This run uses the ASAP7 PDK with modified .lib files. The gates' delay, capacitance and power values were changed, so the results differ from those of the original ASAP7. The other PDK files (.lef, .gds, wire RC) are unchanged.

[config.mk]
export PLATFORM = asap7
export DESIGN_NAME = muldiv_sequencer_flat
export DESIGN_NICKNAME = d
export VERILOG_FILES = /design/src/rtl/muldiv_if.sv /design/src/rtl/muldiv_sequencer.sv /design/src/flat_wrapper.sv
export SDC_FILE = /design/constraint.sdc
export NUM_CORES = 1
export LEC_CHECK = 0
export ABC_CLOCK_PERIOD_IN_PS = 1520
export BUFFER_PORTS_ARGS = -buffer_cell BUFx2_ASAP7_75t_R
export CAP_MARGIN = 0
export CORE_MARGIN = 1.5
export CORE_UTILIZATION = 60
export CORNER = WC
export CTS_CLUSTER_SIZE = 16
export DETAILED_ROUTE_END_ITERATION = 16
export HOLD_SLACK_MARGIN = 6.0
export MAX_ROUTING_LAYER = M5
export PLACE_DENSITY = 0.8
export SKIP_CTS_REPAIR_TIMING = 1
export SLEW_MARGIN = 20
export SYNTH_ARGS = -nofsm -noshare
export SYNTH_HDL_FRONTEND = slang
export SYNTH_SLANG_ARGS = --single-unit
export WC_NLDM_LIB_FILES = /design/modified/asap7sc7p5t_AO_RVT_SS_nldm_211120.lib /design/modified/asap7sc7p5t_INVBUF_RVT_SS_nldm_220122.lib /design/modified/asap7sc7p5t_OA_RVT_SS_nldm_211120.lib /design/modified/asap7sc7p5t_SIMPLE_RVT_SS_nldm_211120.lib /design/modified/asap7sc7p5t_SEQ_RVT_SS_nldm_220123.lib
[constraint.sdc]
# times in ps, capacitances in fF
create_clock -name clk -period 1520 [get_ports clk]
set_clock_uncertainty 15 [all_clocks]
set_input_delay 228 -clock clk [delete_from_list [all_inputs] [get_ports clk]]
set_output_delay 228 -clock clk [all_outputs]
set_load 1 [all_outputs]
[src/rtl/muldiv_if.sv]
// muldiv_if: start/busy/done handshake and result bus for the multi-cycle mul/div sequencer
interface muldiv_if #(parameter int WIDTH = 16);
    logic             start;
    logic             op;
    logic [WIDTH-1:0] operand_a;
    logic [WIDTH-1:0] operand_b;
    logic             busy;
    logic             done;
    logic [WIDTH-1:0] result_hi;
    logic [WIDTH-1:0] result_lo;
    logic             div_by_zero;
    modport master (output start, op, operand_a, operand_b,
                    input  busy, done, result_hi, result_lo, div_by_zero);
    modport slave  (input  start, op, operand_a, operand_b,
                    output busy, done, result_hi, result_lo, div_by_zero);
endinterface

[src/rtl/muldiv_sequencer.sv]
// muldiv_sequencer: unsigned shift-add multiply / restoring divide over one shared adder
module muldiv_sequencer #(parameter int WIDTH = 16) (
    input logic      clk,
    input logic      rst_n,
    muldiv_if.slave  bus
);
    localparam int CW = $clog2(WIDTH);
    typedef enum logic [1:0] {IDLE, RUN, DONE} state_t;
    state_t           state, state_nx;
    logic [CW-1:0]    count;
    logic             op_q, zero_q, accept, last;
    logic [WIDTH-1:0] b_q, hi_q, lo_q, hi_nx, lo_nx;
    logic [WIDTH:0]   rem_sh, add_x, add_y, mul_sum;
    logic [WIDTH+1:0] sum;
    assign bus.busy = state != IDLE;
    assign bus.done = state == DONE;
    // Divide-by-zero still spends one RUN cycle so its done timing is E+1
    always_comb begin
        accept   = state == IDLE && bus.start;
        last     = state == RUN && (zero_q || count == CW'(WIDTH - 1));
        state_nx = accept ? RUN : last ? DONE : state == DONE ? IDLE : state;
        rem_sh   = {hi_q, lo_q[WIDTH-1]};
        add_x    = op_q ? rem_sh : {1'b0, hi_q};
        add_y    = op_q ? ~{1'b0, b_q} : {1'b0, b_q};
        sum      = {1'b0, add_x} + {1'b0, add_y} + (WIDTH+2)'(op_q);
        mul_sum  = lo_q[0] ? sum[WIDTH:0] : {1'b0, hi_q};
        hi_nx    = op_q ? (sum[WIDTH+1] ? sum[WIDTH-1:0] : rem_sh[WIDTH-1:0]) : mul_sum[WIDTH:1];
        lo_nx    = op_q ? {lo_q[WIDTH-2:0], sum[WIDTH+1]} : {mul_sum[0], lo_q[WIDTH-1:1]};
    end
    always_ff @(posedge clk or negedge rst_n) begin
        if (!rst_n) begin
            state           <= IDLE;
            count           <= '0;
            op_q            <= 1'b0;
            zero_q          <= 1'b0;
            b_q             <= '0;
            hi_q            <= '0;
            lo_q            <= '0;
            bus.result_hi   <= '0;
            bus.result_lo   <= '0;
            bus.div_by_zero <= 1'b0;
        end else begin
            state <= state_nx;
            if (accept) begin
                op_q            <= bus.op;
                zero_q          <= bus.op && bus.operand_b == '0;
                b_q             <= bus.operand_b;
                hi_q            <= '0;
                lo_q            <= bus.operand_a;
                count           <= '0;
                bus.div_by_zero <= 1'b0;
            end else if (state == RUN) begin
                count <= count + CW'(1);
                hi_q  <= hi_nx;
                lo_q  <= lo_nx;
                if (last) begin
                    bus.result_hi   <= zero_q ? lo_q : hi_nx;
                    bus.result_lo   <= zero_q ? '1 : lo_nx;
                    bus.div_by_zero <= zero_q;
                end
            end
        end
    end
endmodule
[src/flat_wrapper.sv]
// flat-port wrapper written by rule: the top's interface ports become plain ports
module muldiv_sequencer_flat 
#(parameter int WIDTH = 16)
  (clk, rst_n, bus_start, bus_op, bus_operand_a, bus_operand_b, bus_busy, bus_done, bus_result_hi, bus_result_lo, bus_div_by_zero);
  muldiv_if #(.WIDTH(WIDTH)) bus_i ();
  input logic clk;
  input logic rst_n;
  input wire logic [$bits(bus_i.start)-1:0] bus_start;
  input wire logic [$bits(bus_i.op)-1:0] bus_op;
  input wire logic [$bits(bus_i.operand_a)-1:0] bus_operand_a;
  input wire logic [$bits(bus_i.operand_b)-1:0] bus_operand_b;
  output wire logic [$bits(bus_i.busy)-1:0] bus_busy;
  output wire logic [$bits(bus_i.done)-1:0] bus_done;
  output wire logic [$bits(bus_i.result_hi)-1:0] bus_result_hi;
  output wire logic [$bits(bus_i.result_lo)-1:0] bus_result_lo;
  output wire logic [$bits(bus_i.div_by_zero)-1:0] bus_div_by_zero;
  assign bus_i.start = bus_start;
  assign bus_i.op = bus_op;
  assign bus_i.operand_a = bus_operand_a;
  assign bus_i.operand_b = bus_operand_b;
  assign bus_busy = bus_i.busy;
  assign bus_done = bus_i.done;
  assign bus_result_hi = bus_i.result_hi;
  assign bus_result_lo = bus_i.result_lo;
  assign bus_div_by_zero = bus_i.div_by_zero;
  muldiv_sequencer #(.WIDTH(WIDTH)) u_core (.clk(clk), .rst_n(rst_n), .bus(bus_i));
endmodule
[asap7_excerpts/config.mk]
# Some lines of asap7/config.mk
# The design's config.mk overrides what is set with ?=.
export DONT_USE_CELLS          = *x1p*_ASAP7* *xp*_ASAP7*
export DONT_USE_CELLS          += SDF* ICG*
export IO_PLACER_H             ?= M4
export IO_PLACER_V             ?= M5
export MIN_ROUTING_LAYER       ?= M2
export MIN_CLK_ROUTING_LAYER   ?= M4
export MAX_ROUTING_LAYER       ?= M7
[asap7_excerpts/tech.lef]
# Some lines of asap7/lef/asap7_tech_1x_201209.lef
LAYER M1
  TYPE ROUTING ;
  DIRECTION VERTICAL ;
  PITCH 0.036 ;
  WIDTH 0.018 ;
END M1
LAYER M2
  TYPE ROUTING ;
  DIRECTION HORIZONTAL ;
  WIDTH 0.018 ;
  PITCH 0.045 0.036 ;
END M2
LAYER M3
  TYPE ROUTING ;
  DIRECTION VERTICAL ;
  PITCH 0.036 ;
  WIDTH 0.018 ;
END M3
LAYER M4
  TYPE ROUTING ;
  DIRECTION HORIZONTAL ;
  PITCH 0.048 ;
  WIDTH 0.024 ;
END M4
LAYER M5
  TYPE ROUTING ;
  DIRECTION VERTICAL ;
  PITCH 0.048 ;
  WIDTH 0.024 ;
END M5
LAYER M6
  TYPE ROUTING ;
  DIRECTION HORIZONTAL ;
  PITCH 0.064 ;
  WIDTH 0.032 ;
END M6
LAYER M7
  TYPE ROUTING ;
  DIRECTION VERTICAL ;
  PITCH 0.064 ;
  WIDTH 0.032 ;
  TYPE ROUTING ;
  DIRECTION VERTICAL ;
END M7
# Some lines of asap7/lef/asap7sc7p5t_28_R_1x_220121a.lef
SITE asap7sc7p5t
  CLASS CORE ;
  SIZE 0.054 BY 0.270 ;
END asap7sc7p5t
[asap7_excerpts/setRC.tcl]
# Some lines of asap7/setRC.tcl
# Resistance in kohm and capacitance in fF, per um of wire. Final timing uses extracted values instead.
set_layer_rc -layer M2 -resistance 4.62311E-02 -capacitance 1.84542E-01
set_layer_rc -layer M3 -resistance 3.63251E-02 -capacitance 1.53955E-01
set_layer_rc -layer M4 -resistance 2.03083E-02 -capacitance 1.89434E-01
set_layer_rc -layer M5 -resistance 1.93005E-02 -capacitance 1.71593E-01
set_layer_rc -layer M6 -resistance 1.18619E-02 -capacitance 1.76146E-01
set_layer_rc -layer M7 -resistance 1.25311E-02 -capacitance 1.47030E-01
set_wire_rc -signal -resistance 3.23151E-02 -capacitance 1.73323E-01
set_wire_rc -clock -resistance 5.13971E-02 -capacitance 1.44549E-01
[asap7_excerpts/modified/cells.lib]
/* Modified .lib (not the original ASAP7 values) */
/* An excerpt, not the whole library; the values are the modified ones that the flow read. Cells:
   for some kinds of gate, the type with the most total area after synthesis of run 1. It also
   covers part of the worst setup path after synthesis of run 1. Delay tables are given for some
   arcs of that path, cut to the rows and columns near its slews and loads. Where several tables fit
   an arc's edges, the slowest sets its delay; tables that set no delay on this path are left out.
   The other tables are samples, cut to their first index points. Units and nominal conditions, the
   same in each file, are given once. Everything else is left out. */
/* /design/modified/asap7sc7p5t_AO_RVT_SS_nldm_211120.lib (modified) */
library (asap7sc7p5t_AO_RVT_SS_nldm_211120) {
  delay_model : table_lookup;
  capacitive_load_unit (1,ff);
  leakage_power_unit : "1pW";
  time_unit : "1ps";
  voltage_unit : "1V";
  nom_voltage : 0.63;
  lu_table_template (delay_template_7x7_x1) {
    variable_1 : input_net_transition;
    variable_2 : total_output_net_capacitance;
  }
  power_lut_template (power_template_7x7_x1) {
    variable_1 : input_transition_time;
    variable_2 : total_output_net_capacitance;
  }
  cell (AO21x1_ASAP7_75t_R) {
    area : 0.08748;
    leakage_power () {
      value : 1021.16;
    }
    pin (Y) {
      direction : output;
      function : "(A1 * A2) + (B)";
      timing () {
        related_pin : "A1";
        timing_sense : positive_unate;
        timing_type : combinational;
        cell_fall (delay_template_7x7_x1) {
          index_1 ("20, 40");
          index_2 ("1.44, 2.88");
          values ( \
            "42.4226, 51.1573", \
            "49.041, 57.785" \
          );
        }
      }
      internal_power () {
        related_pin : "B";
        when : "(!A1 * !A2)";
        rise_power (power_template_7x7_x1) {
          index_1 ("5, 10");
          index_2 ("0.72, 1.44, 2.88");
          values ( \
            "0.073485, 0.0758956, 0.0777379", \
            "0.0713564, 0.0738603, 0.0758767" \
          );
        }
      }
    }
    pin (A1) {
      direction : input;
      capacitance : 0.401315;
      rise_capacitance : 0.401315;
      fall_capacitance : 0.395507;
    }
    pin (A2) {
      direction : input;
      capacitance : 0.412037;
      rise_capacitance : 0.411851;
      fall_capacitance : 0.412037;
    }
    pin (B) {
      direction : input;
      capacitance : 0.41273;
      rise_capacitance : 0.409766;
      fall_capacitance : 0.41273;
    }
  }
}
/* /design/modified/asap7sc7p5t_INVBUF_RVT_SS_nldm_220122.lib (modified) */
library (asap7sc7p5t_INVBUF_RVT_SS_nldm_211120) {
  lu_table_template (delay_template_7x7_x1) {
    variable_1 : input_net_transition;
    variable_2 : total_output_net_capacitance;
  }
  power_lut_template (power_template_7x7_x1) {
    variable_1 : input_transition_time;
    variable_2 : total_output_net_capacitance;
  }
  cell (BUFx2_ASAP7_75t_R) {
    area : 0.0729;
    leakage_power () {
      value : 886.373;
    }
    pin (Y) {
      direction : output;
      function : "A";
      timing () {
        related_pin : "A";
        timing_sense : positive_unate;
        timing_type : combinational;
        cell_fall (delay_template_7x7_x1) {
          index_1 ("20, 40, 80");
          index_2 ("2.88, 5.76, 11.52");
          values ( \
            "55.6584, 67.3507, 88.8136", \
            "66.0753, 77.7212, 98.9615", \
            "82.9555, 95.0494, 116.629" \
          );
        }
      }
      internal_power () {
        related_pin : "A";
        rise_power (power_template_7x7_x1) {
          index_1 ("5, 10");
          index_2 ("1.44, 2.88, 5.76");
          values ( \
            "0.0903764, 0.0944929, 0.0977143", \
            "0.0891271, 0.0931055, 0.0963613" \
          );
        }
      }
    }
    pin (A) {
      direction : input;
      capacitance : 0.4052;
      rise_capacitance : 0.4052;
      fall_capacitance : 0.4051;
    }
  }
  cell (INVx1_ASAP7_75t_R) {
    area : 0.04374;
    leakage_power () {
      value : 551.583;
    }
    pin (Y) {
      direction : output;
      function : "!A";
      timing () {
        related_pin : "A";
        timing_sense : negative_unate;
        timing_type : combinational;
        cell_rise (delay_template_7x7_x1) {
          index_1 ("5, 10");
          index_2 ("0.72, 1.44, 2.88");
          values ( \
            "13.2149, 19.449, 31.7587", \
            "15.5683, 21.8454, 34.1692" \
          );
        }
      }
    }
    pin (A) {
      direction : input;
      capacitance : 0.520889;
      rise_capacitance : 0.520889;
      fall_capacitance : 0.520301;
    }
  }
}
/* /design/modified/asap7sc7p5t_OA_RVT_SS_nldm_211120.lib (modified) */
library (asap7sc7p5t_OA_RVT_SS_nldm_211120) {
  lu_table_template (delay_template_7x7_x1) {
    variable_1 : input_net_transition;
    variable_2 : total_output_net_capacitance;
  }
  cell (OA21x2_ASAP7_75t_R) {
    area : 0.10206;
    leakage_power () {
      value : 2320.98;
    }
    pin (Y) {
      direction : output;
      function : "(A1 * B) + (A2 * B)";
    }
    pin (A1) {
      direction : input;
      capacitance : 0.461705;
      rise_capacitance : 0.457498;
      fall_capacitance : 0.461705;
    }
    pin (A2) {
      direction : input;
      capacitance : 0.488632;
      rise_capacitance : 0.488632;
      fall_capacitance : 0.48793;
    }
    pin (B) {
      direction : input;
      capacitance : 0.478447;
      rise_capacitance : 0.478447;
      fall_capacitance : 0.472992;
    }
  }
  cell (OAI21x1_ASAP7_75t_R) {
    area : 0.11664;
    pin (Y) {
      direction : output;
      function : "(!A1 * !A2) + (!B)";
      timing () {
        related_pin : "A1";
        timing_sense : negative_unate;
        timing_type : combinational;
        cell_rise (delay_template_7x7_x1) {
          index_1 ("20, 40");
          index_2 ("0.72, 1.44, 2.88");
          values ( \
            "20.9168, 25.9091, 35.8515", \
            "26.6341, 32.5596, 42.3949" \
          );
        }
      }
    }
    pin (A1) {
      direction : input;
      capacitance : 0.925416;
      rise_capacitance : 0.925416;
      fall_capacitance : 0.916632;
    }
    pin (A2) {
      direction : input;
      capacitance : 0.78693;
      rise_capacitance : 0.78693;
      fall_capacitance : 0.785249;
    }
    pin (B) {
      direction : input;
      capacitance : 1.0508;
      rise_capacitance : 1.04998;
      fall_capacitance : 1.0508;
    }
  }
}
/* /design/modified/asap7sc7p5t_SIMPLE_RVT_SS_nldm_211120.lib (modified) */
library (asap7sc7p5t_SIMPLE_RVT_SS_nldm_211120) {
  lu_table_template (delay_template_7x7_x1) {
    variable_1 : input_net_transition;
    variable_2 : total_output_net_capacitance;
  }
  cell (AND2x2_ASAP7_75t_R) {
    area : 0.08748;
    leakage_power () {
      value : 1129.23;
    }
    pin (Y) {
      direction : output;
      function : "(A * B)";
      timing () {
        related_pin : "A";
        timing_sense : positive_unate;
        timing_type : combinational;
        cell_rise (delay_template_7x7_x1) {
          index_1 ("5, 10");
          index_2 ("1.44, 2.88");
          values ( \
            "32.8647, 39.4544", \
            "34.5208, 41.1073" \
          );
        }
      }
    }
    pin (A) {
      direction : input;
      capacitance : 0.465396;
      rise_capacitance : 0.465396;
      fall_capacitance : 0.45464;
    }
    pin (B) {
      direction : input;
      capacitance : 0.510004;
      rise_capacitance : 0.509484;
      fall_capacitance : 0.510004;
    }
  }
  cell (FAx1_ASAP7_75t_R) {
    area : 0.20412;
    pin (CON) {
      direction : output;
      function : "(!A * !B) + (!A * !CI) + (!B * !CI)";
      timing () {
        related_pin : "CI";
        timing_sense : negative_unate;
        timing_type : combinational;
        when : "(A * !B)";
        cell_fall (delay_template_7x7_x1) {
          index_1 ("20, 40");
          index_2 ("1.44, 2.88");
          values ( \
            "53.6371, 75.6995", \
            "65.422, 86.9715" \
          );
        }
      }
    }
    pin (SN) {
      direction : output;
      function : "(A * B * !CI) + (A * !B * CI) + (!A * B * CI) + (!A * !B * !CI)";
    }
    pin (A) {
      direction : input;
      capacitance : 1.59735;
      rise_capacitance : 1.59735;
      fall_capacitance : 1.59421;
    }
    pin (B) {
      direction : input;
      capacitance : 1.74778;
      rise_capacitance : 1.74681;
      fall_capacitance : 1.74778;
    }
    pin (CI) {
      direction : input;
      capacitance : 1.32629;
      rise_capacitance : 1.32192;
      fall_capacitance : 1.32629;
    }
  }
  cell (MAJx2_ASAP7_75t_R) {
    area : 0.13122;
    leakage_power () {
      value : 1722.02;
    }
    pin (Y) {
      direction : output;
      function : "(A * B) + (A * C) + (B * C)";
    }
    pin (A) {
      direction : input;
      capacitance : 0.528086;
      rise_capacitance : 0.527814;
      fall_capacitance : 0.528086;
    }
    pin (B) {
      direction : input;
      capacitance : 0.993918;
      rise_capacitance : 0.985938;
      fall_capacitance : 0.993918;
    }
    pin (C) {
      direction : input;
      capacitance : 0.83849;
      rise_capacitance : 0.83849;
      fall_capacitance : 0.836868;
    }
  }
  cell (NAND2x1_ASAP7_75t_R) {
    area : 0.08748;
    leakage_power () {
      value : 673.134;
    }
    pin (Y) {
      direction : output;
      function : "(!A) + (!B)";
      timing () {
        related_pin : "A";
        timing_sense : negative_unate;
        timing_type : combinational;
        cell_rise (delay_template_7x7_x1) {
          index_1 ("5, 10");
          index_2 ("0.72, 1.44");
          values ( \
            "15.0962, 19.883", \
            "16.7544, 21.5823" \
          );
        }
      }
    }
    pin (A) {
      direction : input;
      capacitance : 0.813911;
      rise_capacitance : 0.813911;
      fall_capacitance : 0.78533;
    }
    pin (B) {
      direction : input;
      capacitance : 0.813511;
      rise_capacitance : 0.81343;
      fall_capacitance : 0.813511;
    }
  }
  cell (NOR2x1_ASAP7_75t_R) {
    area : 0.08748;
    leakage_power () {
      value : 811.518;
    }
    pin (Y) {
      direction : output;
      function : "(!A * !B)";
      timing () {
        related_pin : "A";
        timing_sense : negative_unate;
        timing_type : combinational;
        cell_rise (delay_template_7x7_x1) {
          index_1 ("5, 10, 20");
          index_2 ("0.72, 1.44");
          values ( \
            "18.6859, 24.917", \
            "20.8729, 27.1503", \
            "24.6589, 30.9832" \
          );
        }
      }
    }
    pin (A) {
      direction : input;
      capacitance : 0.770968;
      rise_capacitance : 0.748735;
      fall_capacitance : 0.770968;
    }
    pin (B) {
      direction : input;
      capacitance : 0.783636;
      rise_capacitance : 0.783636;
      fall_capacitance : 0.782223;
    }
  }
  cell (OR3x1_ASAP7_75t_R) {
    area : 0.08748;
    leakage_power () {
      value : 901.305;
    }
    pin (Y) {
      direction : output;
      function : "(A) + (B) + (C)";
    }
    pin (A) {
      direction : input;
      capacitance : 0.554671;
      rise_capacitance : 0.554671;
      fall_capacitance : 0.553923;
    }
    pin (B) {
      direction : input;
      capacitance : 0.516012;
      rise_capacitance : 0.509352;
      fall_capacitance : 0.516012;
    }
    pin (C) {
      direction : input;
      capacitance : 0.516538;
      rise_capacitance : 0.507515;
      fall_capacitance : 0.516538;
    }
  }
  cell (OR4x1_ASAP7_75t_R) {
    area : 0.10206;
    pin (Y) {
      direction : output;
      function : "(A) + (B) + (C) + (D)";
      timing () {
        related_pin : "A";
        timing_sense : positive_unate;
        timing_type : combinational;
        cell_fall (delay_template_7x7_x1) {
          index_1 ("80, 160");
          index_2 ("0.72, 1.44");
          values ( \
            "62.5549, 68.5514", \
            "75.7126, 81.8027" \
          );
        }
      }
    }
    pin (A) {
      direction : input;
      capacitance : 0.559528;
      rise_capacitance : 0.559528;
      fall_capacitance : 0.556682;
    }
    pin (B) {
      direction : input;
      capacitance : 0.514979;
      rise_capacitance : 0.508516;
      fall_capacitance : 0.514979;
    }
    pin (C) {
      direction : input;
      capacitance : 0.510912;
      rise_capacitance : 0.502926;
      fall_capacitance : 0.510912;
    }
    pin (D) {
      direction : input;
      capacitance : 0.530195;
      rise_capacitance : 0.520444;
      fall_capacitance : 0.530195;
    }
  }
  cell (TIEHIx1_ASAP7_75t_R) {
    area : 0.04374;
    leakage_power () {
      value : 1.03824;
    }
    pin (H) {
      direction : output;
      function : "1";
    }
  }
  cell (XNOR2x2_ASAP7_75t_R) {
    area : 0.16038;
    leakage_power () {
      value : 1705.58;
    }
    pin (Y) {
      direction : output;
      function : "(A * B) + (!A * !B)";
    }
    pin (A) {
      direction : input;
      capacitance : 0.99241;
      rise_capacitance : 0.991515;
      fall_capacitance : 0.99241;
    }
    pin (B) {
      direction : input;
      capacitance : 0.94467;
      rise_capacitance : 0.94467;
      fall_capacitance : 0.851013;
    }
  }
  cell (XOR2x2_ASAP7_75t_R) {
    area : 0.16038;
    pin (Y) {
      direction : output;
      function : "(A * !B) + (!A * B)";
      timing () {
        related_pin : "B";
        timing_sense : negative_unate;
        timing_type : combinational;
        when : "A";
        cell_fall (delay_template_7x7_x1) {
          index_1 ("20, 40, 80");
          index_2 ("1.44, 2.88");
          values ( \
            "55.8005, 61.643", \
            "61.6248, 67.4706", \
            "69.963, 75.8173" \
          );
        }
      }
    }
    pin (A) {
      direction : input;
      capacitance : 0.931981;
      rise_capacitance : 0.861858;
      fall_capacitance : 0.931981;
    }
    pin (B) {
      direction : input;
      capacitance : 0.991272;
      rise_capacitance : 0.991272;
      fall_capacitance : 0.982467;
    }
  }
}
/* /design/modified/asap7sc7p5t_SEQ_RVT_SS_nldm_220123.lib (modified) */
library (asap7sc7p5t_SEQ_RVT_SS_nldm_220123) {
  lu_table_template (delay_template_7x7) {
    variable_1 : input_net_transition;
    variable_2 : total_output_net_capacitance;
  }
  power_lut_template (passive_power_template_7x1) {
    variable_1 : input_transition_time;
  }
  cell (DFFASRHQNx1_ASAP7_75t_R) {
    area : 0.37908;
    leakage_power () {
      value : 1842.02;
    }
    pin (QN) {
      direction : output;
      function : "IQN";
      timing () {
        related_pin : "CLK";
        timing_sense : non_unate;
        timing_type : rising_edge;
        cell_fall (delay_template_7x7) {
          index_1 ("5, 10");
          index_2 ("0.72, 1.44, 2.88, 5.76");
          values ( \
            "71.5073, 79.8316, 92.4657, 110.755", \
            "73.1379, 81.4809, 94.1175, 112.395" \
          );
        }
      }
    }
    pin (CLK) {
      direction : input;
      capacitance : 0.342846;
      rise_capacitance : 0.342846;
      fall_capacitance : 0.342383;
      internal_power () {
        when : "(!D * !RESETN * !SETN * !QN)";
        rise_power (passive_power_template_7x1) {
          index_1 ("5, 10, 20");
          values ( \
            "0.2059, 0.204375, 0.20196" \
          );
        }
      }
    }
    pin (D) {
      direction : input;
      capacitance : 0.416971;
      rise_capacitance : 0.416971;
      fall_capacitance : 0.412137;
    }
    pin (RESETN) {
      direction : input;
      capacitance : 0.55618;
      rise_capacitance : 0.55618;
      fall_capacitance : 0.553842;
    }
    pin (SETN) {
      direction : input;
      capacitance : 0.810864;
      rise_capacitance : 0.810864;
      fall_capacitance : 0.810461;
    }
    ff (IQN,IQNN) {
      clear : "!SETN";
      clocked_on : "CLK";
      next_state : "!D";
      preset : "!RESETN";
    }
  }
}
# results with the modified .lib
# --- The excerpt's cells in the synthesized netlist of run 1 ---
synth_cell_usage:
  columns: ["cell", "count", "area_um2"]
  rows:
  - ["DFFASRHQNx1", 89, 33.738]
  - ["AO21x1", 90, 7.873]
  - ["BUFx2", 91, 6.634]
  - ["AND2x2", 49, 4.287]
  - ["NOR2x1", 42, 3.674]
  - ["OR3x1", 42, 3.674]
  - ["OA21x2", 35, 3.572]
  - ["INVx1", 81, 3.543]
  - ["NAND2x1", 36, 3.149]
  - ["OAI21x1", 19, 2.216]
  - ["XNOR2x2", 13, 2.085]
  - ["XOR2x2", 11, 1.764]
  - ["MAJx2", 7, 0.919]
  - ["OR4x1", 7, 0.714]
  - ["FAx1", 1, 0.204]
  - ["TIEHIx1", 1, 0.044]
  - ["other types (35)", 204, 26.477]
  - ["total", 818, 104.568]

# --- Worst setup path after synthesis of run 1, arc by arc ---
# No wires, ideal clock.
synth_path_start:
  path_type: "register to register"
  launch_clk_at_ps: 0.0
synth_path_arcs:
  columns: ["cell", "pins", "edges", "in_slew_ps", "fanout", "load_fF", "arc_delay_ps"]
  rows:
  - ["DFFASRHQNx1", "CLK->QN", "rise->fall", 0.0, 1, 1.74, 80.8]
  - ["BUFx12f", "A->Y", "fall->fall", 42.7, 10, 8.77, 56.9]
  - ["BUFx12f", "A->Y", "fall->fall", 24.1, 10, 6.42, 45.7]
  - ["BUFx12f", "A->Y", "fall->fall", 20.0, 10, 5.26, 42.6]
  - ["BUFx3", "A->Y", "fall->fall", 18.3, 10, 5.50, 56.2]
  - ["BUFx2", "A->Y", "fall->fall", 37.9, 10, 4.50, 71.5]
  - ["BUFx2", "A->Y", "fall->fall", 44.1, 10, 6.18, 81.0]
  - ["XOR2x2", "B->Y", "fall->rise", 56.1, 1, 1.32, 81.8]
  - ["FAx1", "CI->CON", "rise->fall", 26.5, 2, 1.49, 58.2]
  - ["OR4x1", "A->Y", "fall->fall", 83.3, 2, 0.85, 64.2]
  - ["AO21x1", "A1->Y", "fall->fall", 23.5, 3, 1.76, 45.5]
  - ["OAI21x1", "A1->Y", "fall->rise", 27.7, 3, 1.29, 27.4]
  - ["AO221x1", "B1->Y", "rise->rise", 35.7, 1, 0.47, 45.4]
  - ["BUFx3", "A->Y", "rise->rise", 20.0, 4, 3.42, 47.6]
  - ["XOR2x2", "B->Y", "rise->fall", 33.6, 1, 0.49, 55.9]
  - ["OA21x2", "A2->Y", "fall->fall", 18.4, 2, 1.03, 41.0]
  - ["OR3x1", "B->Y", "fall->fall", 17.2, 1, 0.32, 39.1]
  - ["OA211x2", "B->Y", "fall->fall", 14.0, 1, 0.89, 57.0]
  - ["BUFx6f", "A->Y", "fall->fall", 23.2, 1, 0.41, 40.0]
synth_path_end:
  arrival_time_ps: 1037.7
  t_required_ps: 1494.7
  slack_ps: 457.0

# results with the modified .lib
==> results of run 1 <==
layout make-up:
type                    instances  area [um2]
tie cells                      89        3.89
fillers                       966        59.9
repair buffers                 79        6.05
well taps                      96        2.80
inverters                      82        3.63
flip-flops and latches         89        33.7
clock buffers                  12        1.52
multi-input cells             543        58.6
clock inverters                 4       0.612
cell families after synthesis:
family,count (synthesis),share of synthesized area (%)
adders and majority gates,8,1.07
buffers and inverters,185,11.6
AOI/OAI and AO/OA,255,28.4
xor gates and xnor gates,27,4.18
and+or+nand+nor,253,22.4
other,1,0.0418
DFF,89,32.3
critical path, cell delays in order (launching register included):
cell         delay (ps)
DFFASRHQNx1          97
BUFx3               115
NOR2x1               73
AO21x1               52
XOR2x2               80
AND4x2               79
AND5x1               77
OA21x2               53
NOR2x2               88
OA221x2              91
AO221x1              51
INVx1                19
cells in the final DEF (no fill, tap or decap), drive strengths merged, types with 5 or more instances in the layout:
master     count
MAJ            7
OA31           6
OAI21         19
OR3           42
AO21          93
XOR2          12
NAND2         37
INV           85
AOI21         29
AOI221         7
NOR3           5
AO211          5
DFFASRHQN     89
XNOR2         15
BUF           91
AND3          40
TIEHI         89
OR2           17
NOR2          45
OR4            7
OA211         23
AND2          50
AOI211         5
OA21          35
AO221         17
final timing paths:
path                                         startpoint                      end  slack, ps  depth (start not counted)
worst max register to register              u_core.op_q  u_core.bus.result_hi[8]        598                         11
max in group asynchronous                         rst_n           u_core.lo_q[7]       1131                          2
worst min register to register  u_core.bus.result_lo[1]  u_core.bus.result_lo[1]         59                          1
min in group asynchronous                         rst_n           u_core.hi_q[9]        107                          1
worst min-delay path            u_core.bus.result_lo[1]  u_core.bus.result_lo[1]         59                          1
worst max-delay path                        u_core.op_q  u_core.bus.result_hi[8]        598                         11
flip-flops by register name, summed over array words and instances (netlist names):
signal                  count
u_core.count                4
u_core.bus.result_hi       16
u_core.hi_q                16
u_core.bus.result_lo       16
u_core.state                2
u_core.bus.div_by_zero      1
u_core.op_q                 1
u_core.lo_q                16
u_core.b_q                 16
u_core.zero_q               1
metrics by stage:
stage               area (um2)  util, %  hold WS, ps  instances
CTS                        111     64.9         59.0        994
finish                     111     64.9         59.0        994
detailed placement         109     63.7         59.9        978
global route               111     64.9         62.6        994
floorplan                  108        -         56.6        906
global placement           109     63.7         59.2        978
per-layer routing:
layer	track usage, %	vias to the layer above	share of wire (%)
M1	-	2820	-
M2	23.9	4193	37
M3	20.1	513	50
M4	2.13	60	9.9
M5	3.25	0	3.9
M6	-	0	0
M7	-	-	0
==> impl_metrics.csv, run 1 <==
group,metric,value,unit
timing,period_needed,922,ps
drt,wl_m2,804,um
timing,tns,0,ps
synthesis,synth_cell_types,51,
placed_design,dpl_worst_slack,616,ps
worst_setup_path,critPathRequiredTime,1628,ps
drt,drtIter0Drc,262,
die,initial_utilization,61.2,%
synthesis,yosysMostFrequentCell,"BUFx2",
die,die_x,16.2,um
global_route,grt.overflow.total,0,
job,max_cap_viol_count,0,
finish,nNetsFinal,930,
global_route,grt_pass1_wl,3460,um
global_route,grt_pass1_vias,6731,
die,dieArea,262,um2
synthesis,synth_ff_type,"DFFASRHQNx1",
die,fp.coreArea,171,um2
synthesis,synth_commonest_cells,"BUFx2, AO21x1, DFFASRHQNx1",
drt,via_per_inst,7.63,
synthesis,synth_warnings,1,
placed_design,port_buffers,70,
clock_tree,clk_latency,148,ps
die,io_pins,71,
timing,layout_setup_ws,598,ps
clock_tree,cts_made_buffers,9,
drt,wirelength,2200,um
drt,dr_wl_m4,217,um
drt,wire_per_inst,2.21,um
finish,area_growth,6.02,%
clock_tree,clk_pin_slew,61,ps
worst_setup_path,arrival,1030,ps
worst_setup_path,path_class,"flop to flop",
worst_setup_path,crit_fanout,27,
timing,period_share,60.7,%
finish,drive_gt1_share,31.0,%
synthesis,synth_area_leader_cell,"DFFASRHQNx1",
drt,vias,7586,
die,die_y,16.2,um
synthesis,syn-instance-count,818,
synthesis,ys_seq_elements,89,
synthesis,seq_area_frac_synth,32.3,%
timing,relSlewSlack,26.2,%
global_route,track_usage,13.2,%
drt,m3_wirelength,1090,um
synthesis,synthArstFlopShare,100,%
worst_setup_path,end_kind,"flop",
synthesis,syn_area_per_cell,0.128,um2
timing,slew_violations,0,
timing,tightestPinTransition,236,ps
synthesis,netlist_top_cells_area,"DFFASRHQNx1, AO21x1, BUFx2",
clock_tree,cts_buffer_depth,2,
timing,setup_viol,0,
drt,postRouteAntennaNets,0,
clock_tree,cts_tree,"done",
clock_tree,htreeDepth,3,
die,rows,48,
global_route,grt_start_max_net_pins,57,
timing,fmax,1080,MHz
min_path,hold_path.class,"flop to flop",
drt,first_pass_iters,4,
placed_design,hpwl,1600,um
timing,grt_setup_unrepaired,"false",
clock_tree,clock_sinks,89,
clock_tree,clock-root-buffer,"BUFx4",
timing,hold_viol,0,
synthesis,syn_area,105,um2
synthesis,netlist.area_leader.share,32.3,%
drt,drc,0,
worst_setup_path,startpoint_type,"flop",
finish,antenna_cells,0,
outcome,status,"complete, no violations",
placed_design,place_congestion,0.613,
Power of run 1 is left out: the tool's default activity adds up to more than one toggle a clock period on the data nets, which glitch-free logic cannot reach.
==> run 2: changes to the inputs <==
--- a/config.mk
+++ b/config.mk
@@ -5,17 +5,17 @@
 export SDC_FILE = /design/constraint.sdc
 export NUM_CORES = 1
 export LEC_CHECK = 0
-export ABC_CLOCK_PERIOD_IN_PS = 1520
+export ABC_CLOCK_PERIOD_IN_PS = 760
 export BUFFER_PORTS_ARGS = -buffer_cell BUFx2_ASAP7_75t_R
 export CAP_MARGIN = 0
 export CORE_MARGIN = 1.5
-export CORE_UTILIZATION = 60
+export CORE_UTILIZATION = 55
 export CORNER = WC
 export CTS_CLUSTER_SIZE = 16
 export DETAILED_ROUTE_END_ITERATION = 16
 export HOLD_SLACK_MARGIN = 6.0
 export MAX_ROUTING_LAYER = M5
-export PLACE_DENSITY = 0.8
+export PLACE_DENSITY = 0.77
 export SKIP_CTS_REPAIR_TIMING = 1
 export SLEW_MARGIN = 20
 export SYNTH_ARGS = -nofsm -noshare
==> constraint.sdc (replaced) <==
# times in ps, capacitances in fF
create_clock -name clk -period 760 [get_ports clk]
set_clock_uncertainty 15 [all_clocks]
set_input_delay 114 -clock clk [delete_from_list [all_inputs] [get_ports clk]]
set_output_delay 114 -clock clk [all_outputs]
set_load 1 [all_outputs]
# results with the modified .lib
==> impl_metrics.csv, run 2 (same netlist as run 1, synthesis figures left out) <==
group,metric,value,unit
global_route,grt_pass1_vias,7252,
worst_setup_path,slowest_stage,"DFFASRHQNx1",
timing,period_needed,794,ps
worst_setup_path,critical_path.max_stage_delay,130,ps
drt,wirelength,2450,um
finish,nNetsFinal,1047,
clock_tree,clk_latency,149,ps
clock_tree,cts_buffer_depth,2,
worst_setup_path,arrival,899,ps
worst_setup_path,cp-endpoint,"u_core.bus.result_hi[1]",
outcome,status,"complete, but fails checks",
drt,drtIter0Drc,300,
global_route,grt_pass1_wl,3690,um
placed_design,port_buffers,70,
clock_tree,clock-root-buffer,"BUFx4",
timing,relSlewSlack,27.9,%
placed_design,place_area,116,um2
global_route,track_usage,13.1,%
global_route,grt_start_max_net_pins,56,
drt,m3_wirelength,1230,um
die,rows,50,
worst_setup_path,crit_path_start,"u_core.op_q",
outcome,violations,"setup timing",
timing,slew_violations,0,
clock_tree,cts_made_buffers,9,
worst_setup_path,cp_top_family,"compound AO/OA/AOI/OAI gates",
clock_tree,clk_pin_slew,60,ps
worst_setup_path,critPathRequiredTime,865,ps
clock_tree,cts_tree,"done",
drt,drc,0,
timing,hold_viol,0,
timing,setup_viol,27,
worst_setup_path,crit_fanout,7,
worst_setup_path,end_kind,"flop",
die,io_pins,71,
worst_setup_path,path_buf_inv,2,
finish,mostFrequentLayoutCell,"BUFx2",
timing,tightestPinTransition,231,ps
finish,regArea,33.7,um2
timing,layout_setup_ws,-33.8,ps
worst_setup_path,r2r_start,"u_core.op_q",
timing,grt_setup_unrepaired,"true",
worst_setup_path,reg2reg_to,"u_core.bus.result_hi[1]",
drt,wl_m2,867,um
die,dieArea,282,um2
clock_tree,clock_sinks,89,
finish,stdcell_area,122,um2
drt,wire_per_inst,2.20,um
worst_setup_path,reg2reg_slack,-34,ps
timing,fmax,1260,MHz
finish,mostFrequentLayoutCells,"BUFx2, AO21x1, DFFASRHQNx1, TIEHIx1, BUFx3",
global_route,grt.overflow.total,0,
worst_setup_path,path_class,"flop to flop",
timing,tns,-526,ps
worst_setup_path,startpoint_type,"flop",
min_path,hold_path.class,"primary input to flop",
die,die_x,16.8,um
drt,via_per_inst,7.44,
worst_setup_path,cp_common_cell,"AO21x1",
worst_setup_path,critical_path_depth,12,
die,fp.coreArea,186,um2
finish,drive_gt1_share,39.2,%
finish,n_fill_cell,1019,
timing,period_share,104,%
finish,multiInputGateArea,59.1,um2
die,initial_utilization,56.3,%
die,die_y,16.8,um
finish,area_growth,17.1,%
finish,antenna_cells,0,
drt,dr_wl_m4,276,um
placed_design,hpwl,1790,um
drt,vias,8298,
clock_tree,htreeDepth,3,
job,max_cap_viol_count,0,
worst_setup_path,path_cells,"BUFx6f > NOR2x1 > AO21x1 > XNOR2x2 > AO32x1 > AO21x1 > AO21x2 > BUFx3 > OR2x6 > OR3x1 > OA211x2 > AOI21x1",
placed_design,place_congestion,0.645,
timing,whs,22.7,ps
drt,first_pass_iters,6,
drt,postRouteAntennaNets,0,
worst_setup_path,ff2ff_path_depth,12,
[run 2: cell count changes in the layout (fill, tap and decap cells not counted), sizes merged]
| cell | before | now |
|---|---|---|
| NOR2 | 45 | 46 |
| INV | 85 | 88 |
| BUF | 91 | 204 |
[run 2: metrics by stage]
stage | util [%] | std cells | setup slack, ps
global placement | 62.5 | 1061 | -38.2
CTS | 63.5 | 1077 | -59.9
detailed placement | 62.5 | 1061 | -51.7
floorplan | - | 906 | -207
global route | 65.8 | 1115 | -45.5
finish | 65.8 | 1115 | -33.8
[run 2: layout make-up]
type	count	share of cell area [%]
Timing Repair Buffer	195	14.1
Multi-Input combinational cell	544	48.3
Clock inverter	7	0.727
Clock buffer	9	0.750
Sequential cell	89	27.6
Inverter	82	2.97
Tie cell	89	3.18
Tap cell	100	2.38
[run 2: layer usage]
metal  track usage (%)  part of all wire, %
M6                   -                    0
M5                3.01                  3.1
M3                20.4                   50
M7                   -                    0
M2                23.8                   35
M4                1.87                   11
[run 2: how the worst min path moves through the flow]
stage,start,endpoint,slack [ps],cells after the start
detailed placement,u_core.bus.result_lo[13],u_core.bus.result_lo[13],60,1
global route,bus_operand_a[15],u_core.lo_q[15],11,3
CTS,bus_operand_b[14],u_core.b_q[14],-12,2
floorplan,u_core.bus.result_lo[10],u_core.bus.result_lo[10],57,1
global placement,u_core.bus.result_lo[14],u_core.bus.result_lo[14],58,1
finish,bus_operand_a[15],u_core.lo_q[15],23,3
[run 2: worst register-to-register path: stages, from the launching register on]
cell	delay, ps
DFFASRHQNx1	130
BUFx6f	76
NOR2x1	32
AO21x1	43
XNOR2x2	78
AO32x1	56
AO21x1	44
AO21x2	55
BUFx3	60
OR2x6	47
OR3x1	43
OA211x2	65
AOI21x1	22
Power of run 2 is left out for the same reason.
==> run 3: changes to the inputs <==
--- a/config.mk
+++ b/config.mk
@@ -5,17 +5,18 @@
 export SDC_FILE = /design/constraint.sdc
 export NUM_CORES = 1
 export LEC_CHECK = 0
+export ABC_AREA = 1
 export ABC_CLOCK_PERIOD_IN_PS = 760
 export BUFFER_PORTS_ARGS = -buffer_cell BUFx2_ASAP7_75t_R
 export CAP_MARGIN = 0
 export CORE_MARGIN = 1.5
-export CORE_UTILIZATION = 55
+export CORE_UTILIZATION = 56
 export CORNER = WC
 export CTS_CLUSTER_SIZE = 16
 export DETAILED_ROUTE_END_ITERATION = 16
 export HOLD_SLACK_MARGIN = 6.0
 export MAX_ROUTING_LAYER = M5
-export PLACE_DENSITY = 0.77
+export PLACE_DENSITY = 0.78
 export SKIP_CTS_REPAIR_TIMING = 1
 export SLEW_MARGIN = 20
 export SYNTH_ARGS = -nofsm -noshare
==> constraint.sdc (replaced) <==
# times in ps, capacitances in fF
create_clock -name clk -period 760 [get_ports clk]
set_clock_uncertainty 15 [all_clocks]
set_input_delay 114 -clock clk [delete_from_list [all_inputs] [get_ports clk]]
set_output_delay 114 -clock clk [all_outputs]
set_load 2 [all_outputs]
# results with the modified .lib
==> impl_metrics.csv, run 3 <==
group,metric,value,unit
timing,fmax,1290,MHz
placed_design,hpwl,1860,um
synthesis,syn_area,114,um2
finish,antenna_cells,0,
die,die_y,17.3,um
synthesis,synth_cell_types,34,
placed_design,port_buffers,70,
global_route,track_usage,12.3,%
clock_tree,clock-root-buffer,"BUFx4",
finish,mostFrequentLayoutCell,"NAND2x1",
worst_setup_path,startpoint_type,"flop",
synthesis,synthArstFlopShare,100,%
clock_tree,clk_pin_slew,61,ps
die,io_pins,71,
clock_tree,cts_made_buffers,9,
timing,hold_viol,0,
clock_tree,clock_sinks,89,
placed_design,place_area,123,um2
synthesis,netlist.area_leader.share,29.5,%
timing,tightestPinTransition,233,ps
synthesis,yosysMostFrequentCell,"NAND2x1",
clock_tree,cts_tree,"done",
synthesis,syn_area_per_cell,0.117,um2
timing,layout_setup_ws,-13.6,ps
worst_setup_path,path_class,"flop to flop",
timing,slew_violations,0,
synthesis,synth_commonest_cells,"NAND2x1, INVx1, DFFASRHQNx1",
global_route,grt.overflow.total,0,
die,dieArea,299,um2
global_route,grt_start_max_net_pins,59,
die,die_x,17.3,um
drt,vias,8205,
outcome,status,"complete, but fails checks",
synthesis,ys_seq_elements,89,
placed_design,place_congestion,0.615,
drt,m3_wirelength,1190,um
synthesis,syn-instance-count,977,
clock_tree,htreeDepth,3,
global_route,grt_pass1_wl,3680,um
finish,stdcell_area,129,um2
worst_setup_path,crit_fanout,18,
global_route,grt_pass1_vias,7419,
die,rows,52,
drt,dr_wl_m4,218,um
die,fp.coreArea,200,um2
timing,relSlewSlack,27.2,%
synthesis,synth_warnings,1,
synthesis,synth_area_leader_cell,"DFFASRHQNx1",
worst_setup_path,arrival,880,ps
job,max_cap_viol_count,0,
drt,wirelength,2360,um
timing,period_needed,774,ps
synthesis,synth_ff_type,"DFFASRHQNx1",
clock_tree,cts_buffer_depth,2,
drt,via_per_inst,6.61,
outcome,violations,"setup timing",
drt,dr.max_layer_used,"M5",
drt,postRouteAntennaNets,0,
worst_setup_path,critPathRequiredTime,866,ps
finish,post-route-util,64.4,%
worst_setup_path,end_kind,"flop",
finish,mostFrequentLayoutCells,"NAND2x1, INVx1, DFFASRHQNx1, TIEHIx1, BUFx2",
finish,drive_gt1_share,25.7,%
timing,grt_setup_unrepaired,"true",
timing,period_share,102,%
synthesis,netlist_top_cells_area,"DFFASRHQNx1, NAND2x1, OAI21x1",
finish,area_growth,12.6,%
drt,first_pass_iters,4,
finish,nNetsFinal,1169,
die,initial_utilization,57.2,%
drt,wl_m2,871,um
finish,n_fill_cell,1074,
synthesis,seq_area_frac_synth,29.5,%
drt,drc,0,
min_path,hold_path.class,"primary input to flop",
drt,wire_per_inst,1.90,um
clock_tree,clk_latency,148,ps
timing,setup_viol,8,
timing,whs,21.5,ps
drt,drtIter0Drc,155,
-- run 3: changes by cell type after synthesis, sizes merged, moves of 12 or more --
cell and change:
AND3 -39, OA21 -17, XNOR2 -12, INV +45
AO21 -27, OR3 -40, OAI21 +55, AND2 -15
OA22 +14, NOR2 +15, OA211 -23, NAND2 +246
-- run 3: layer usage --
metal / up-vias / GRT usage [%]
M2: 4379 / 21.9
M3: 503 / 19.5
M7: - / -
M6: 0 / -
M5: 0 / 2.66
M4: 65 / 1.71
M1: 3258 / -
-- run 3: cell type report --
| type | count | area, um2 | share of cell area, % |
|---|---|---|---|
| Multi-Input combinational cell | 661 | 66.9 | 51.9 |
| Sequential cell | 89 | 33.7 | 26.2 |
| Timing Repair Buffer | 155 | 13.8 | 10.7 |
| Inverter | 127 | 5.80 | 4.50 |
| Tie cell | 89 | 3.89 | 3.02 |
| Tap cell | 104 | 3.03 | 2.35 |
| Clock buffer | 11 | 1.36 | 1.05 |
| Clock inverter | 5 | 0.481 | 0.373 |
-- run 3: critical path, cell delays in order, from the launching register on --
cell	delay [ps]
DFFASRHQNx1	131
BUFx12f	76
BUFx3	59
NAND2x1	34
NAND2x1	26
NAND2x2	31
NAND2x1	26
NOR2x1	31
AND2x2	46
NAND2x1	18
OAI21x1	47
INVx5	65
NAND2x1	41
OAI21x1	26
NAND2x1	28
OAI21x1	21
NAND2x1	22
-- run 3: cells by family after synthesis --
family          count (synthesis)  synth area share [%]
fa+ha+maj                       1                 0.178
flops                          89                  29.5
other cells                     1                0.0382
buf+inv                       226                  12.7
compound gates                247                  24.3
xor+xnor                       19                  2.66
simple gates                  394                  30.7
-- run 3: worst paths after layout --
path	start	endpoint	slack, ps	cells after the start
setup / recovery	u_core.op_q	u_core.bus.result_hi[8]	-14	16
hold / removal	bus_operand_a[4]	u_core.lo_q[4]	22	3
setup reg to reg	u_core.op_q	u_core.bus.result_hi[8]	-14	16
hold reg to reg	u_core.bus.result_hi[4]	u_core.bus.result_hi[4]	58	1
max in group asynchronous	rst_n	u_core.bus.result_lo[7]	508	3
min in group asynchronous	rst_n	u_core.b_q[8]	26	2
-- run 3: through the flow --
stage	TNS [ps]	std cells	setup WS, ps
after global placement	0	1191	9.11
after global routing	-652	1241	-40.7
final	-54.8	1241	-13.6
after CTS	-58.6	1207	-15.4
after floorplan	-55.0	1065	-10.5
after detailed placement	-9.42	1191	-7.32
Power of run 3 is left out for the same reason.
